<file path="config.mk">
export PLATFORM = asap7
export DESIGN_NAME = step_run_ctrl_flat
export DESIGN_NICKNAME = d
export VERILOG_FILES = /design/src/rtl/step_run_ctrl_if.sv /design/src/rtl/step_run_ctrl.sv /design/src/flat_wrapper.sv
export SDC_FILE = /design/constraint.sdc
export NUM_CORES = 1
export LEC_CHECK = 0
export BUFFER_PORTS_ARGS = -buffer_cell BUFx2_ASAP7_75t_R
export CELL_PAD_IN_SITES_DETAIL_PLACEMENT = 1
export CELL_PAD_IN_SITES_GLOBAL_PLACEMENT = 1
export CORE_MARGIN = 1
export CORE_UTILIZATION = 41
export CORNER = TC
export CTS_BUF_LIST = BUFx8_ASAP7_75t_R
export DETAILED_ROUTE_END_ITERATION = 8
export PLACE_DENSITY = 0.79
export SETUP_SLACK_MARGIN = 10.0
export SLEW_MARGIN = 10
export SYNTH_ARGS = -nofsm -noshare
export SYNTH_HDL_FRONTEND = slang
export SYNTH_SLANG_ARGS = --single-unit
export TNS_END_PERCENT = 20
</file>
<file path="constraint.sdc">
# times in ps, capacitances in fF
create_clock -name clk -period 270 [get_ports clk]
set_input_delay 13.5 -clock clk [delete_from_list [all_inputs] [get_ports clk]]
set_output_delay 13.5 -clock clk [all_outputs]
set_load 3 [all_outputs]
</file>
<file path="src/rtl/step_run_ctrl_if.sv">
// Control/status bundle between the button front end and the run/step controller.
interface step_run_ctrl_if #(
  parameter int CNT_W = 32
);
  logic             step_in;
  logic             run_in;
  logic             halt;
  logic             cpu_en;
  logic             running;
  logic             halted;
  logic [CNT_W-1:0] cycle_cnt;

  // Driver of the debounced buttons and halt flag; observer of the controller.
  modport master (
    output step_in, run_in, halt,
    input  cpu_en, running, halted, cycle_cnt
  );

  // The controller itself.
  modport slave (
    input  step_in, run_in, halt,
    output cpu_en, running, halted, cycle_cnt
  );
endinterface

</file>
<file path="src/rtl/step_run_ctrl.sv">
// Run/single-step controller: synchronizes the debounced step and run buttons,
// sequences IDLE/STEP/RUN/HALT, gates the core clock-enable and counts the
// cycles the core actually executed.
module step_run_ctrl #(
  parameter int RUN_DIV = 1,
  parameter int CNT_W   = 32
) (
  input logic            clk,
  input logic            rst,
  step_run_ctrl_if.slave bus
);

  localparam int               DIV_W    = (RUN_DIV > 1) ? $clog2(RUN_DIV) : 1;
  localparam logic [DIV_W-1:0] DIV_LAST = DIV_W'(RUN_DIV - 1);

  typedef enum logic [1:0] {
    IDLE = 2'd0,
    STEP = 2'd1,
    RUN  = 2'd2,
    HALT = 2'd3
  } state_t;

  state_t           state;
  state_t           next_state;
  logic             s1, s2, s3;
  logic             r1, r2;
  logic [1:0]       warm;
  logic             step_edge;
  logic [DIV_W-1:0] div_cnt;
  logic [CNT_W-1:0] cnt;
  logic             cpu_en;
  logic             running;
  logic             halted;

  // Input synchronizers and the step edge-detect history flop.
  // The first two edges after reset only fill the s1/s2 chain, so s3 is held
  // at 1 and then loaded from s1; a level already high across reset release
  // therefore never looks like a fresh rising edge.
  always_ff @(posedge clk or posedge rst) begin
    // NOTE: every clocked state update uses <= so all flops sample the
    // pre-edge values; a blocking = here would let s2 see the new s1.
    if (rst) begin
      s1   <= 1'b0;
      s2   <= 1'b0;
      s3   <= 1'b1;
      r1   <= 1'b0;
      r2   <= 1'b0;
      warm <= 2'b00;
    end else begin
      s1   <= bus.step_in;
      s2   <= s1;
      r1   <= bus.run_in;
      r2   <= r1;
      warm <= {warm[0], 1'b1};
      if (warm[1]) begin
        s3 <= s2;
      end else if (warm[0]) begin
        s3 <= s1;
      end
    end
  end

  assign step_edge = s2 & ~s3;

  // State register.
  always_ff @(posedge clk or posedge rst) begin
    if (rst) begin
      state <= IDLE;
    end else begin
      state <= next_state;
    end
  end

  // Next-state decode: halt outranks run request/deassert, which outranks step.
  always_comb begin
    // NOTE: the default assignment up front keeps every path assigned, so no
    // latch is inferred when a branch below leaves next_state alone.
    next_state = state;
    case (state)
      IDLE: begin
        if (bus.halt) begin
          next_state = HALT;
        end else if (r2) begin
          next_state = RUN;
        end else if (step_edge) begin
          next_state = STEP;
        end
      end
      STEP: next_state = IDLE;
      RUN: begin
        if (bus.halt) begin
          next_state = HALT;
        end else if (!r2) begin
          next_state = IDLE;
        end
      end
      HALT:    next_state = HALT;
      default: next_state = IDLE;
    endcase
  end

  // Output decode; halt masks the enable in the very cycle it is raised.
  always_comb begin
    running = (state == RUN);
    halted  = (state == HALT);
    cpu_en  = 1'b0;
    if (!bus.halt) begin
      if (state == STEP) begin
        cpu_en = 1'b1;
      end else if ((state == RUN) && (div_cnt == DIV_LAST)) begin
        cpu_en = 1'b1;
      end
    end
  end

  // Run divider: counts only while staying in RUN, so it is zero on entry
  // and cleared again whenever RUN is left.
  always_ff @(posedge clk or posedge rst) begin
    if (rst) begin
      div_cnt <= '0;
    end else if ((state == RUN) && (next_state == RUN)) begin
      div_cnt <= (div_cnt == DIV_LAST) ? '0 : div_cnt + 1'b1;
    end else begin
      div_cnt <= '0;
    end
  end

  // Executed-cycle counter, wrapping modulo 2^CNT_W.
  always_ff @(posedge clk or posedge rst) begin
    if (rst) begin
      cnt <= '0;
    end else if (cpu_en) begin
      cnt <= cnt + 1'b1;
    end
  end

  assign bus.cpu_en    = cpu_en;
  assign bus.running   = running;
  assign bus.halted    = halted;
  assign bus.cycle_cnt = cnt;

endmodule

</file>
<file path="src/flat_wrapper.sv">
// flat-port wrapper written by rule: the top's interface ports become plain ports
module step_run_ctrl_flat 
#(
  parameter int RUN_DIV = 1,
  parameter int CNT_W   = 32
)
  (clk, rst, bus_step_in, bus_run_in, bus_halt, bus_cpu_en, bus_running, bus_halted, bus_cycle_cnt);
  step_run_ctrl_if #(.CNT_W(CNT_W)) bus_i ();
  input logic clk;
  input logic rst;
  input wire logic [$bits(bus_i.step_in)-1:0] bus_step_in;
  input wire logic [$bits(bus_i.run_in)-1:0] bus_run_in;
  input wire logic [$bits(bus_i.halt)-1:0] bus_halt;
  output wire logic [$bits(bus_i.cpu_en)-1:0] bus_cpu_en;
  output wire logic [$bits(bus_i.running)-1:0] bus_running;
  output wire logic [$bits(bus_i.halted)-1:0] bus_halted;
  output wire logic [$bits(bus_i.cycle_cnt)-1:0] bus_cycle_cnt;
  assign bus_i.step_in = bus_step_in;
  assign bus_i.run_in = bus_run_in;
  assign bus_i.halt = bus_halt;
  assign bus_cpu_en = bus_i.cpu_en;
  assign bus_running = bus_i.running;
  assign bus_halted = bus_i.halted;
  assign bus_cycle_cnt = bus_i.cycle_cnt;
  step_run_ctrl #(.RUN_DIV(RUN_DIV), .CNT_W(CNT_W)) u_core (.clk(clk), .rst(rst), .bus(bus_i));
endmodule
</file>
==> metrics.csv <==
metric;value;unit
cp_top_family;simple AND/OR/NAND/NOR gates;
skew;3.136;ps
synth_area_per_cell;0.1611;um^2
cp_cell_sequence;OR4x1, OR4x1, OR5x1, XNOR2x1;
r2r_start;u_core.bus.cycle_cnt[3];
io_buffers;39;
fp-row-count;31;
fill_cells;514;
antenna_cells_inserted;0;
die_height;10.50;um
dieWidth;10.50;um
cts_tree;done;
overflow;0;
place_area;38.13;um^2
cts_htree_levels;2;
die-area;110.3;um^2
first_global_vias;2194;
crit_slowest_cell;DFFASRHQNx1;
via_count;2154;
cts_buffers;5;
max_stage_delay;63;ps
max_freq;3779;MHz
drtIter0Drc;41;
ys_ff_latch;41;
netlist_area;29.64;um^2
track_usage;7.288;%
wl_m2;221;um
hpwl;470.1;um
num_io_pins;40;
arrival;295;ps
globalplace.congestion;0.5404;
crit_buf_inv;0;
final_common_cell;BUFx2;
rsz0062_at_grt;yes;
cp-start-kind;register;
drv_cap;0;
hold_viol;0;
pre_cts_ws;-5.201;ps
fin_setup_tns;0;ps
grt_pass1_wl;1033;um
nNetsFinal;321;
clock-sinks;41;
yosys_warnings;1;
utilization;58.35;%
tightest_slew;73.07;ps
timing.hold.ws;5.459;ps
path_clk_slew;19;ps
required;300;ps
m4_length;42;um
synthCells;184;
reg2reg_to;u_core.bus.cycle_cnt[31];
period_needed;264.6;ps
critPathKind;register to register;
ctsLongestPathBuffers;2;
yosysSeqAreaShare;52.43;%
run_status;finished, final reports clean;
startpoint;u_core.bus.cycle_cnt[3];
start_util;42.04;%
wl_per_cell;1.673;um
core;70.51;um^2
finalInstanceArea;41.14;um^2
cp-end-kind;register;
path_common_cell;OR4x1;
hold_path.class;input port to async pin;
wl;634;um
cp_max_fo;7;
synth_cell_types;22;
r2r_setup_slack;5;ps
fin_cells;379;
slew-limit-headroom;77.17;%
slew_violations;0;
p_leak;27.23;nW
dp_cells;349;
endpoint;u_core.bus.cycle_cnt[31];
fin_crit_sh;98.01;%
grt_start_max_net_pins;21;
detail-route-antenna-nets;0;
p_total;657.6;uW
clk_latency;49;ps
drive_gt1_share;39.75;%
syn_to_final_growth;38.81;%
irDropWorstVdd;4466;uV
rr_worst_depth;4;
drc;0;
firstDrtPassIters;2;
root_buffer;BUFx8;
critical_path_depth;4;
p_per_area;15980;mW/mm^2
layout_common_cells;47 x BUFx2, 42 x TIEHIx1, 41 x DFFASRHQNx1;
setup_ws;5.381;ps
vias_per_cell;5.683;
setup_violations;0;
dr_wl_m3;350;um
-- layout make-up --
cell class                      instances  area (um^2)  share of cell area (%)
Clock buffer                            5       0.8748                   2.126
Clock inverter                          3       0.2624                  0.6378
Inverter                               40        1.750                   4.252
Multi-Input combinational cell         98        11.94                   29.02
Sequential cell                        41        15.54                   37.77
Tap cell                               62        1.808                   4.394
Tie cell                               42        1.837                   4.465
Timing Repair Buffer                   88        7.130                   17.33
-- how the worst min path moves through the flow --
stage	startpoint	endpoint	slack (ps)	cells past startpoint
floorplan	bus_run_in	u_core.r1	3	0
global placement	bus_step_in	u_core.s1	19	1
detailed placement	bus_step_in	u_core.s1	19	1
CTS	rst	u_core.bus.cycle_cnt[28]	7	4
global route	rst	u_core.bus.cycle_cnt[29]	5	4
finish	rst	u_core.bus.cycle_cnt[29]	5	4
-- tightest hold or removal path: stages --
cell and delay, ps:
BUFx2 15, BUFx2 17, BUFx2 17, INVx1 24
-- sequential cells by signal (all words and copies together) (netlist names) --
name                  count
u_core.s3                 1
u_core.s1                 1
u_core.warm               2
u_core.r2                 1
u_core.bus.cycle_cnt     32
u_core.r1                 1
u_core.s2                 1
u_core.state              2
-- where the power goes --
group          switching [mW]  internal [mW]  leakage [nW]
clock                  0.0682         0.0689          1.50
sequential             0.0214          0.200          7.42
combinational           0.146          0.153          18.3
-- layer usage --
metal,global-route usage (%),part of all wire [%]
M7,0,0
M6,0,0
M5,2.256,3.2
M4,2.057,6.6
M3,16.08,55
M2,14.93,35
-- kinds of logic after synthesis --
kind of cell    share of synthesized area [%]
xor+xnor                                17.46
other cells                            0.1476
compound gates                          2.263
flops                                   52.43
simple gates                            20.51
buf+inv                                 7.182
-- cell usage after synthesis --
master       count  area [um^2]
DFFASRHQNx1     41        15.54
INVx1           40        1.750
OR4x1           21        2.143
XNOR2x2         17        2.726
XNOR2x1         14        2.449
OR3x1           10       0.8748
NOR2x1           8       0.6998
OR5x1            8       0.9331
OR4x2            4       0.4666
AND2x2           3       0.2624
OR2x2            3       0.2624
AO21x1           2       0.1750
BUFx2            2       0.1458
NAND2x1          2       0.1750
OAI21x1          2       0.2333
AND4x1           1       0.1021
BUFx3            1      0.08748
BUFx6f           1       0.1458
NOR3x1           1       0.1604
OA211x2          1       0.1166
OA22x2           1       0.1458
TIEHIx1          1      0.04374
-- timing repair --
item,in CTS,in global routing
gates resized for setup,2,2
hold buffers,9,0
endpoints found under the hold margin,7,0
endpoints found under the setup margin,21,22
pin swaps,9,7
setup buffers,8,5
No activity file was read; power rests on OpenSTA's default activity.
